### config.mk
export PLATFORM = asap7
export DESIGN_NAME = dbg_guv_log_arb
export DESIGN_NICKNAME = d
export VERILOG_FILES = /design/src/rtl/dbg_guv_log_arb_pkg.sv /design/src/rtl/dbg_guv_log_arb_skid2.sv /design/src/rtl/dbg_guv_log_arb.sv
export SDC_FILE = /design/constraint.sdc
export NUM_CORES = 1
export LEC_CHECK = 0
export ABC_AREA = 1
export BUFFER_PORTS_ARGS = -buffer_cell BUFx2_ASAP7_75t_R
export CORE_MARGIN = 2
export CORE_UTILIZATION = 35
export CORNER = BC
export DETAILED_ROUTE_END_ITERATION = 10
export PLACE_DENSITY = 0.68
export REMOVE_ABC_BUFFERS = 1
export SLEW_MARGIN = 25
export SYNTH_ARGS = -nofsm -noshare
export SYNTH_HDL_FRONTEND = slang
export SYNTH_SLANG_ARGS = --single-unit
### constraint.sdc
# times in ps, capacitances in fF
create_clock -name clk -period 240 [get_ports clk]
set_input_delay 0 -clock clk [delete_from_list [all_inputs] [get_ports clk]]
set_output_delay 0 -clock clk [all_outputs]
set_load 2 [all_outputs]
### src/rtl/dbg_guv_log_arb_pkg.sv
// Shared types and width helpers for the dbg_guv log-stream arbiter.
package dbg_guv_log_arb_pkg;

   typedef enum logic {
      IDLE   = 1'b0,
      LOCKED = 1'b1
   } arb_state_t;

   // Log flit carries the data word plus one strobe bit per data byte.
   function automatic int log_width(input int dw);
      return dw + dw / 8;
   endfunction

endpackage

### src/rtl/dbg_guv_log_arb_skid2.sv
// Generic 2-entry registered skid buffer; ready and all outputs come straight from flops.
module dbg_guv_log_arb_skid2 #(
   parameter int WIDTH = 8
) (
   input  logic             clk,
   input  logic             rst,
   input  logic [WIDTH-1:0] in_data,
   input  logic             in_valid,
   output logic             in_ready,
   output logic [WIDTH-1:0] out_data,
   output logic             out_valid,
   input  logic             out_ready
);

   logic [WIDTH-1:0] mem [2];
   logic             wr_ptr, rd_ptr;
   logic [1:0]       count, count_nxt;
   logic             push, pop;

   assign push      = in_valid & in_ready;
   assign pop       = out_valid & out_ready;
   assign count_nxt = count + {1'b0, push} - {1'b0, pop};
   assign out_valid = (count != 2'd0);
   assign out_data  = mem[rd_ptr];

   always_ff @(posedge clk or negedge rst) begin
      if (!rst) begin
         mem[0]   <= '0;
         mem[1]   <= '0;
         wr_ptr   <= 1'b0;
         rd_ptr   <= 1'b0;
         count    <= 2'd0;
         in_ready <= 1'b1;
      end else begin
         if (push) begin
            mem[wr_ptr] <= in_data;
            wr_ptr      <= ~wr_ptr;
         end
         if (pop)
            rd_ptr <= ~rd_ptr;
         count    <= count_nxt;
         // Ready for the next cycle is decided from post-edge occupancy.
         in_ready <= (count_nxt != 2'd2);
      end
   end

endmodule

### src/rtl/dbg_guv_log_arb.sv
// Packet-granular round-robin merge of N log streams onto one TDEST-tagged output.
module dbg_guv_log_arb
   import dbg_guv_log_arb_pkg::*;
#(
   parameter int N_INPUTS   = 4,
   parameter int DATA_WIDTH = 64,
   parameter int SEL_WIDTH  = 2,
   parameter int CNT_SIZE   = 16,
   localparam int LW        = log_width(DATA_WIDTH)
) (
   input  logic                   clk,
   input  logic                   rst,
   input  logic [N_INPUTS*LW-1:0] in_TDATA,
   input  logic [N_INPUTS-1:0]    in_TVALID,
   output logic [N_INPUTS-1:0]    in_TREADY,
   input  logic [N_INPUTS-1:0]    in_TLAST,
   output logic [LW-1:0]          out_TDATA,
   output logic                   out_TVALID,
   input  logic                   out_TREADY,
   output logic                   out_TLAST,
   output logic [SEL_WIDTH-1:0]   out_TDEST,
   output logic                   busy,
   output logic [CNT_SIZE-1:0]    pkt_cnt
);

   localparam int SW = LW + 1 + SEL_WIDTH;

   arb_state_t           state, state_nxt;
   logic [SEL_WIDTH-1:0] ptr, grant, pick, cand;
   logic                 any_vld;
   int                   scan_idx;
   logic [LW-1:0]        in_data [N_INPUTS];
   logic                 skid_ready, push, last_xfer;
   logic [SW-1:0]        skid_out;

   for (genvar g = 0; g < N_INPUTS; g++) begin : g_slice
      assign in_data[g] = in_TDATA[g*LW +: LW];
   end

   // Scan downward so the lowest offset from ptr is the one left in pick.
   always_comb begin
      any_vld  = 1'b0;
      pick     = '0;
      scan_idx = 0;
      cand     = '0;
      for (int k = N_INPUTS - 1; k >= 0; k--) begin
         scan_idx = int'(ptr) + k;
         if (scan_idx >= N_INPUTS)
            scan_idx = scan_idx - N_INPUTS;
         cand = SEL_WIDTH'(scan_idx);
         if (in_TVALID[cand]) begin
            any_vld = 1'b1;
            pick    = cand;
         end
      end
   end

   assign push      = (state == LOCKED) & in_TVALID[grant] & skid_ready;
   assign last_xfer = push & in_TLAST[grant];

   always_ff @(posedge clk or negedge rst) begin
      if (!rst) begin
         state <= IDLE;
         ptr   <= '0;
         grant <= '0;
      end else begin
         state <= state_nxt;
         if (state == IDLE && any_vld)
            grant <= pick;
         if (last_xfer)
            ptr <= (grant == SEL_WIDTH'(N_INPUTS - 1)) ? '0 : grant + 1'b1;
      end
   end

   always_comb begin
      state_nxt = state;
      case (state)
         IDLE:    if (any_vld)   state_nxt = LOCKED;
         LOCKED:  if (last_xfer) state_nxt = IDLE;
         default: state_nxt = IDLE;
      endcase
   end

   always_comb begin
      in_TREADY = '0;
      if (state == LOCKED)
         in_TREADY[grant] = skid_ready;
   end

   dbg_guv_log_arb_skid2 #(.WIDTH(SW)) u_skid (
      .clk       (clk),
      .rst       (rst),
      .in_data   ({in_data[grant], in_TLAST[grant], grant}),
      .in_valid  (push),
      .in_ready  (skid_ready),
      .out_data  (skid_out),
      .out_valid (out_TVALID),
      .out_ready (out_TREADY)
   );

   assign out_TDATA = skid_out[SW-1 -: LW];
   assign out_TLAST = skid_out[SEL_WIDTH];
   assign out_TDEST = skid_out[SEL_WIDTH-1:0];
   assign busy      = (state == LOCKED) | out_TVALID;

   always_ff @(posedge clk or negedge rst) begin
      if (!rst)
         pkt_cnt <= '0;
      else if (out_TVALID && out_TREADY && out_TLAST)
         pkt_cnt <= pkt_cnt + 1'b1;
   end

endmodule

==> results of run 1 <==
-- routing by layer --
layer  global-route usage, %  vias up  share of wire (%)
M6                         0        0                  0
M5                      3.67        2                7.9
M1                         -     6023                  -
M7                         0        -                  0
M4                      3.81      302                 12
M2                      18.4     8299                 33
M3                      17.8     1096                 48
-- sequential cells by signal, indices dropped and copies added (netlist names) --
| register | flops |
|---|---|
| pkt_cnt | 16 |
| u_skid.wr_ptr | 1 |
| u_skid.count | 2 |
| ptr | 2 |
| u_skid.rd_ptr | 1 |
| u_skid.mem | 150 |
| u_skid.in_ready | 1 |
| grant | 2 |
| state | 1 |
-- metrics by stage --
step,instances,utilization (%),hold slack [ps]
2_1_floorplan,1301,-,-25.8
3_3_place_gp,1916,44.6,22.5
3_5_place_dp,1916,44.6,21.1
4_1_cts,2337,52.4,-22.9
5_1_grt,2477,54.9,1.12
6_report,2477,54.9,1.37
-- kinds of logic after synthesis --
kind of cell	count (synthesis)	synth area share, %
and+or+nand+nor	386	20.9
DFF	176	40.7
AOI/OAI and AO/OA	432	29.2
other	1	0.0267
xor gates and xnor gates	18	1.76
buffers and inverters	199	7.33
-- power breakdown --
part | leakage, nW | internal [W] | switching [W] | total [W]
logic | 104 | 0.00295 | 0.00302 | 0.00597
registers | 20.0 | 0.00183 | 0.000471 | 0.00230
clock network | 6.76 | 0.000789 | 0.000452 | 0.00124
total | 131 | 0.00557 | 0.00394 | 0.00951
-- critical path, delay by kind of cell (launching register included) --
kind | cells | cell delay, ps
buf+inv | 2 | 45
flops | 1 | 51
compound gates | 1 | 44
-- worst max path at each step --
stage / endpoint / slack [ps] / cells after the start / start
after floorplan: u_skid.mem[10]$_DFFE_PN0P_ / -384 / 7 / grant[1]$_DFFE_PN0P_
after global placement: u_skid.mem[58]$_DFFE_PN0P_ / 13 / 7 / grant[1]$_DFFE_PN0P_
after detailed placement: u_skid.mem[37]$_DFFE_PN0P_ / 10 / 7 / grant[1]$_DFFE_PN0P_
after CTS: out_TDATA[47] / -2 / 4 / u_skid.rd_ptr$_DFFE_PN0P_
after global routing: out_TDATA[47] / -29 / 4 / u_skid.rd_ptr$_DFFE_PN0P_
final: out_TDATA[46] / -29 / 3 / u_skid.rd_ptr$_DFFE_PN0P_
-- repair_timing --
item                                   4_1_cts  5_1_grt
hold buffers                               391      134
setup buffers                                2        5
gates cloned                                 0        1
endpoints found under the hold margin      213       71
setup endpoints to repair                   26      151
pin swaps                                    0        7
gates resized for setup                      2       36
-- layout make-up --
class	count	area, sq um	share of cell area (%)
Clock inverter	3	0.262	0.104
Timing Repair Buffer	990	75.8	30.0
Inverter	113	5.02	1.99
Sequential cell	176	66.7	26.4
Clock buffer	25	6.63	2.63
Tap cell	158	4.61	1.83
Tie cell	176	7.70	3.05
Multi-Input combinational cell	836	85.7	33.9
-- Yosys cell counts (7+ instances only) --
cell type,number
AO22x1,112
BUFx6f,7
OA21x2,7
OR2x2,43
INVx1,112
BUFx2,62
AO21x1,145
BUFx3,17
NAND2x1,192
NOR2x1,98
DFFASRHQNx1,176
XOR2x2,17
AND2x2,40
OAI21x1,160
==> impl_metrics.ini, run 1 <==
[run_status]
status = complete, but fails checks
violations = setup timing

[logic_synthesis]
synth_area_leaders = DFFASRHQNx1 41%, OAI21x1 11%, NAND2x1 10%, AO22x1 9.0%, AO21x1 7.7%
ys.flop_type = DFFASRHQNx1
synth_top_area_share_pct = 40.7
syn_area_per_cell_sq_um = 0.135
ys_types = 26
netlist_area_sq_um = 164
yosysTopAreaCell = DFFASRHQNx1
synth_seq_area_share_pct = 40.7
yosys_warnings = 1
synth_seq_cells = 176
syn_inst = 1212
async_reset_ff_share_pct = 100

[global_route]
grt_pass1_wl_microns = 7460
first_global_vias = 14300
track_usage_pct = 8.89
grt_max_degree = 80
overflow = 0

[timing]
max_freq_mhz = 3720
period_share_pct = 112
hold_viol_final = 0
finClkSkew_ps = 5.62
finalSetupViolCount = 43
worst_pin_slew_ps = 216
finalCriticalPeriod_ps = 269
fin_ws_ps = -29.1
slew_headroom_pct = 32.6
grt_setup_unrepaired = true
maxSlewViolCount = 0
tns_ps = -474

[power_and_ir_drop]
powerDensity_nw_per_um2 = 37700
p_total_w = 0.00951
p_leak_nw = 131
peakVddDrop_mv = 13.6

[job]
maxCapViolations = 0

[clock_network]
cts_tree = built
cts_buffer_depth = 2
cts_root_buf = BUFx8
cts_htree_levels = 4
cts.clk_slew.worst_paths_ps = 11
numCtsBuffers = 17
clk_latency_ps = 62
clock_sinks = 176

[detailed_routing]
wirelength_microns = 5220
wl_m3_microns = 2480
m2_length_microns = 1710
drcViolationCount = 0
wire_per_inst_microns = 2.11
detail_route.vias_per_cell = 6.35
vias = 15700
postRouteAntennaNets = 0
firstDrtPassIters = 4
m4_wirelength_microns = 615
drtIter0Drc = 168

[cells_and_area]
final_cell_mix = 916 x BUFx2, 191 x NAND2x1, 176 x DFFASRHQNx1, 176 x TIEHIx1, 160 x OAI21x1
drive_above_1_share_pct = 49.4
nFillCells = 2237
nNetsFinal = 2609
area_growth_pct = 54.1
num_antenna_cells = 0
mostFrequentLayoutCell = BUFx2
finalInstanceArea_sq_um = 252

[worst_hold_path]
hold_path.class = in2async

[floorplanning]
start_util_pct = 35.6
coreArea_sq_um = 460
die_h_microns = 25.6
die_w_microns = 25.6
ios = 396
num_rows = 79
dieArea_sq_um = 657

[worst_setup_path]
end_kind = output pin
r2r_end = u_skid.mem[92]$_DFFE_PN0P_
crit-reg2reg-launch = grant[1]$_DFFE_PN0P_
crit_path_cell_trace = BUFx12 -> AO21x1 -> BUFx3
path_max_fanout = 70
ff2ff_path_depth = 10
worstPathArrival_ps = 269
crit_required_ps = 240
critPathLaunchType = flip-flop
reg2reg_slack_ps = -4
cpPeakStageDelay_ps = 51
critical_path_class = reg2out
slowest_stage = DFFASRHQNx1

[placement]
io_buffers = 395
post-place-ws_ps = 9.71
placed_area_sq_um = 205
routabilityCongestion = 0.573
dp_hpwl_microns = 3610
Power figures use the tool's default switching activity.
==> run 2: changes to the inputs <==
PLACE_DENSITY = default   (was 0.68)
PLACE_DENSITY_LB_ADDON = 0.25   (was default)
==> impl_metrics.ini, run 2 (synthesis gave the netlist of run 1 again) <==
[clock_network]
cts_root_buf = BUFx8
numCtsBuffers = 17
cts.clk_slew.worst_paths_ps = 12
cts_buffer_depth = 2
cts_htree_levels = 4
clock_sinks = 176
cts_tree = built
clk_latency_ps = 61

[floorplanning]
ios = 396
num_rows = 79
dieArea_sq_um = 657
coreArea_sq_um = 460
start_util_pct = 35.6
die_w_microns = 25.6
die_h_microns = 25.6

[cells_and_area]
area_growth_pct = 56.7
reg_top3 = u_skid.mem x150, pkt_cnt x16
drive_above_1_share_pct = 51.0
finalInstanceArea_sq_um = 257
mostFrequentLayoutCell = BUFx2
num_antenna_cells = 0
largest_reg_flops = 150
top_register = u_skid.mem
final_core_util_pct = 55.8
final_cell_mix = 965 x BUFx2, 182 x NAND2x1, 176 x DFFASRHQNx1, 176 x TIEHIx1, 160 x OAI21x1
nNetsFinal = 2640
final_cells = 2510

[worst_setup_path]
end_kind = flip-flop
crit_top_cell = BUFx2
worstPathArrival_ps = 340
startpoint = grant[0]$_DFFE_PN0P_
critPathLaunchType = flip-flop
cpPeakStageDelay_ps = 47
slowest_stage = AO22x1
crit-reg2reg-launch = grant[0]$_DFFE_PN0P_
crit_required_ps = 293
crit_path_cell_trace = BUFx6f -> INVx4 -> NOR2x2 -> BUFx10 -> AO22x1 -> BUFx2 -> AO21x1 -> BUFx2 -> NAND2x1 -> BUFx2 -> OAI21x1
worst-path-buf-inv = 6
crit_family = buffers and inverters
critical_path_class = reg2reg
path_max_fanout = 75

[timing]
finalCriticalPeriod_ps = 287
finClkSkew_ps = 5.29
fin_ws_ps = -47.1
max_freq_mhz = 3480
slew_headroom_pct = 35.8
hold_viol_final = 0
maxSlewViolCount = 0
grt_setup_unrepaired = true
finalSetupViolCount = 89
worst_pin_slew_ps = 206
period_share_pct = 120

[detailed_routing]
wirelength_microns = 5220
postRouteAntennaNets = 0
detail_route.vias_per_cell = 6.22
vias = 15600
drcViolationCount = 0
firstDrtPassIters = 4
drtIter0Drc = 271
wire_per_inst_microns = 2.08

[job]
maxCapViolations = 0

[power_and_ir_drop]
p_total_w = 0.00958
peakVddDrop_mv = 20.1
powerDensity_nw_per_um2 = 37300
p_leak_nw = 134

[global_route]
grt_max_degree = 94
gr-usage-m4_pct = 3.46
grt_util_m2_pct = 17.4
first_global_vias = 14300
grt_pass1_wl_microns = 7440
gr-max-usage-layer = M3
overflow = 0
track_usage_pct = 8.91
grtUsagem3_pct = 18.1

[placement]
placed_area_sq_um = 204
routabilityCongestion = 0.542
dp_hpwl_microns = 3520
post-place-ws_ps = -0.215
io_buffers = 395
placedCellCount = 1899

[worst_hold_path]
min_from = in_TDATA[273]
hold_path.class = in2reg

[run_status]
status = complete, but fails checks
violations = setup timing
==> run 2: cell types whose count changed in the layout (fill, tap and decap cells not counted), sizes merged <==
cell	previous run	this run
BUF	1015	1048
==> run 2: path summary, 6_finish.rpt <==
| path | to | slack, ps | cells after the start |
|---|---|---|---|
| hold / removal | u_skid.mem[60]$_DFFE_PN0P_ | 2 | 7 |
| max in group asynchronous | u_skid.in_ready$_DFF_PN1_ | 106 | 6 |
| setup / recovery | u_skid.mem[80]$_DFFE_PN0P_ | -47 | 11 |
| setup reg to reg | u_skid.mem[80]$_DFFE_PN0P_ | -47 | 11 |
| hold reg to reg | u_skid.mem[92]$_DFFE_PN0P_ | 38 | 1 |
| min in group asynchronous | u_skid.mem[141]$_DFFE_PN0P_ | 15 | 6 |
==> run 2: what timing repair did <==
| item | CTS | global route |
|---|---|---|
| pin swaps | 1 | 29 |
| hold buffers | 390 | 179 |
| gates resized for setup | 4 | 48 |
| hold endpoints to repair | 207 | 102 |
| cloned | 0 | 2 |
| setup buffers | 3 | 7 |
| endpoints found under the setup margin | 54 | 131 |
==> run 2: worst min-delay path: cells and delay by family <==
kind            cells  cell delay, ps
compound gates      3              32
buf+inv             3              36
simple gates        1               7
==> run 2: power breakdown <==
group / internal [W] / switching [W] / total, W
clock: 0.000784 / 0.000462 / 0.00125
combinational: 0.00299 / 0.00304 / 0.00603
sequential: 0.00183 / 0.000482 / 0.00231
==> run 2: per-stage QoR <==
step | hold slack (ps) | setup TNS [ps]
detailed placement | 24.3 | -0.215
global route | 0.0143 | -2533
floorplan | -25.8 | -80116
global placement | 23.8 | 0
finish | 1.64 | -2057
CTS | -26.1 | 0
==> run 2: area by class of cell <==
| cell class | instances | area, sq um |
|---|---|---|
| clock buffer | 27 | 6.71 |
| clock inverter | 3 | 0.262 |
| fill | 2355 | 203 |
| inverter | 113 | 4.99 |
| multi-input combinational | 836 | 87.1 |
| sequential | 176 | 66.7 |
| tap | 158 | 4.61 |
| tie | 176 | 7.70 |
| timing repair buffer | 1021 | 78.6 |
==> run 2: metal layers <==
layer  share of wire [%]  wire length [microns]  up-vias
M1                     -                      -     6087
M2                    32                   1670     8285
M3                    49                   2550      953
M4                    10                    535      298
M5                   8.9                    466        0
M6                     0                      0        0
M7                     0                      0        -
==> run 3: changes to the inputs <==
ABC_AREA = default   (was 1)
CORE_UTILIZATION = 50   (was 35)
==> impl_metrics.ini, run 3 <==
[detailed_routing]
m2_length_microns = 1680
postRouteAntennaNets = 0
m4_wirelength_microns = 824
wl_m3_microns = 2800
wire_per_inst_microns = 2.29
wirelength_microns = 5620
drtIter0Drc = 352
firstDrtPassIters = 4
vias = 16900
detail_route.vias_per_cell = 6.92
drcViolationCount = 0

[clock_network]
numCtsBuffers = 17
cts_htree_levels = 4
cts_tree = built
cts.clk_slew.worst_paths_ps = 13
clock_sinks = 176
clk_latency_ps = 64
cts_root_buf = BUFx4
cts_buffer_depth = 2

[floorplanning]
ios = 396
coreArea_sq_um = 339
num_rows = 68
die_h_microns = 22.6
start_util_pct = 50.8
dieArea_sq_um = 509
die_w_microns = 22.6

[placement]
placedCellCount = 1947
dp_hpwl_microns = 3630
routabilityCongestion = 0.570
io_buffers = 395

[timing]
finalSetupViolCount = 43
worst_pin_slew_ps = 190
whs_ps = 0.585
tns_ps = -331
maxSlewViolCount = 0
max_freq_mhz = 3840
slew_headroom_pct = 40.7
grt_setup_unrepaired = true
finalCriticalPeriod_ps = 261
finClkSkew_ps = 5.29
period_share_pct = 109
fin_ws_ps = -20.6
hold_viol_final = 0

[logic_synthesis]
async_reset_ff_share_pct = 100
yosysTopAreaCell = DFFASRHQNx1
ys.flop_type = DFFASRHQNx1
syn_inst = 1309
ys_types = 25
syn_area_per_cell_sq_um = 0.131
synth_top_area_share_pct = 38.8
yosys_warnings = 1
synth_seq_cells = 176
ys_top_cells_by_count = 176 x DFFASRHQNx1, 151 x OAI21x1, 148 x AOI21x1
synth_area_leaders = DFFASRHQNx1 39%, OAI21x1 10%, AOI21x1 10%, OA211x2 5.0%, BUFx2 4.6%
yosysMostFrequentCell = DFFASRHQNx1
netlist_area_sq_um = 172
synth_seq_area_share_pct = 38.8

[job]
maxCapViolations = 0

[cells_and_area]
num_antenna_cells = 0
top_register = u_skid.mem
final_cells = 2448
mostFrequentLayoutCell = BUFx2
drive_above_1_share_pct = 52.2
area_growth_pct = 46.5
nFillCells = 1568
nNetsFinal = 2599
reg_top3 = u_skid.mem x150, pkt_cnt x16
final_cell_mix = 841 x BUFx2, 176 x DFFASRHQNx1, 176 x TIEHIx1, 151 x OAI21x1, 148 x AOI21x1
largest_reg_flops = 150

[worst_setup_path]
crit_path_cell_trace = BUFx3 -> INVx3 -> BUFx12f -> AOI21x1 -> BUFx2
critPathLaunchType = flip-flop
crit_required_ps = 240
path_max_fanout = 73
slowest_stage = DFFASRHQNx1
cpPeakStageDelay_ps = 42
worstPathArrival_ps = 261
end_kind = output pin
critical_path_class = reg2out
ff2ff_path_depth = 9

[run_status]
violations = setup timing
status = complete, but fails checks

[worst_hold_path]
holdPathStages = 7
hold_path.class = in2reg

[global_route]
first_global_vias = 15300
grt_max_degree = 76
overflow = 0
grt_pass1_wl_microns = 8090
track_usage_pct = 12.3

[power_and_ir_drop]
peakVddDrop_mv = 12.8
p_leak_nw = 140
powerDensity_nw_per_um2 = 38600
-- run 3: cell count changes in the layout (fill, tap and decap cells not counted), sizes merged, moves of 13 or more --
cell	previous run	this run
AOI21	4	148
BUF	1048	936
AO22	112	2
NAND2	192	82
NOR2	101	5
OR3	0	85
AND3	4	80
OA211	0	74
AO21	145	85
AND2	40	86
OR2	43	73
XOR2	17	1
XNOR2	1	14
-- run 3: where the power goes --
group / switching [W] / total [W] / internal [W]
clock: 0.000420 / 0.000904 / 0.000484
sequential: 0.000449 / 0.00234 / 0.00189
combinational: 0.00332 / 0.00649 / 0.00317
total: 0.00419 / 0.00973 / 0.00554
-- run 3: cell families after synthesis --
logic type                count (synthesis)  synth area share, %
xor gates and xnor gates                 15                 1.41
other                                     1               0.0254
buffers and inverters                   223                 7.72
DFF                                     176                 38.8
AOI/OAI and AO/OA                       472                 30.5
and+or+nand+nor                         422                 21.6
-- run 3: layout make-up --
cell class | count | area [sq um] | area share [%]
timing repair buffer | 913 | 71.9 | 28.5
clock inverter | 8 | 0.685 | 0.272
tie | 176 | 7.70 | 3.05
multi-input combinational | 910 | 92.4 | 36.6
inverter | 106 | 4.72 | 1.87
sequential | 176 | 66.7 | 26.5
clock buffer | 23 | 4.11 | 1.63
tap | 136 | 3.97 | 1.57
-- run 3: path summary, 6_finish.rpt --
| check | start | slack (ps) | endpoint |
|---|---|---|---|
| max in group asynchronous | rst | 123 | u_skid.in_ready$_DFF_PN1_ |
| setup reg to reg | grant[0]$_DFFE_PN0P_ | -6 | u_skid.mem[31]$_DFFE_PN0P_ |
| hold reg to reg | u_skid.mem[114]$_DFFE_PN0P_ | 39 | u_skid.mem[114]$_DFFE_PN0P_ |
| hold / removal | in_TDATA[110] | 0.6 | u_skid.mem[41]$_DFFE_PN0P_ |
| min in group asynchronous | rst | 11 | u_skid.mem[60]$_DFFE_PN0P_ |
| setup / recovery | u_skid.rd_ptr$_DFFE_PN0P_ | -21 | out_TDATA[43] |
-- run 3: critical path, delay by kind of cell (launching register included) --
family / cells / cell delay [ps]
compound gates: 1 / 21
buf+inv: 4 / 75
flops: 1 / 42
-- run 3: per-stage QoR --
step | utilization, % | instance area [sq um] | total power [W] | worst slack (ps)
2_1_floorplan | - | 171 | 0.00573 | -1495
3_3_place_gp | 62.1 | 210 | 0.00776 | 14.6
3_5_place_dp | 62.1 | 210 | 0.00783 | 13.7
4_1_cts | 72.0 | 244 | 0.00940 | 0.250
5_1_grt | 74.4 | 252 | 0.0101 | -25.9
6_report | 74.4 | 252 | 0.00973 | -20.6
-- run 3: layer usage --
| metal | vias up | share of wire (%) | track usage (%) |
|---|---|---|---|
| M7 | - | 0 | 0 |
| M6 | 0 | 0.053 | 0 |
| M5 | 4 | 5.4 | 4.05 |
| M4 | 266 | 15 | 5.57 |
| M3 | 1449 | 50 | 25.1 |
| M2 | 8952 | 30 | 25.2 |
| M1 | 6260 | - | - |
-- run 3: timing repair --
action | in CTS | in global routing
endpoints found under the hold margin | 266 | 53
pin swaps | 0 | 38
gates cloned | 0 | 8
setup buffers | 0 | 13
resized for setup | 1 | 48
hold buffers | 396 | 75
endpoints found under the setup margin | 29 | 165
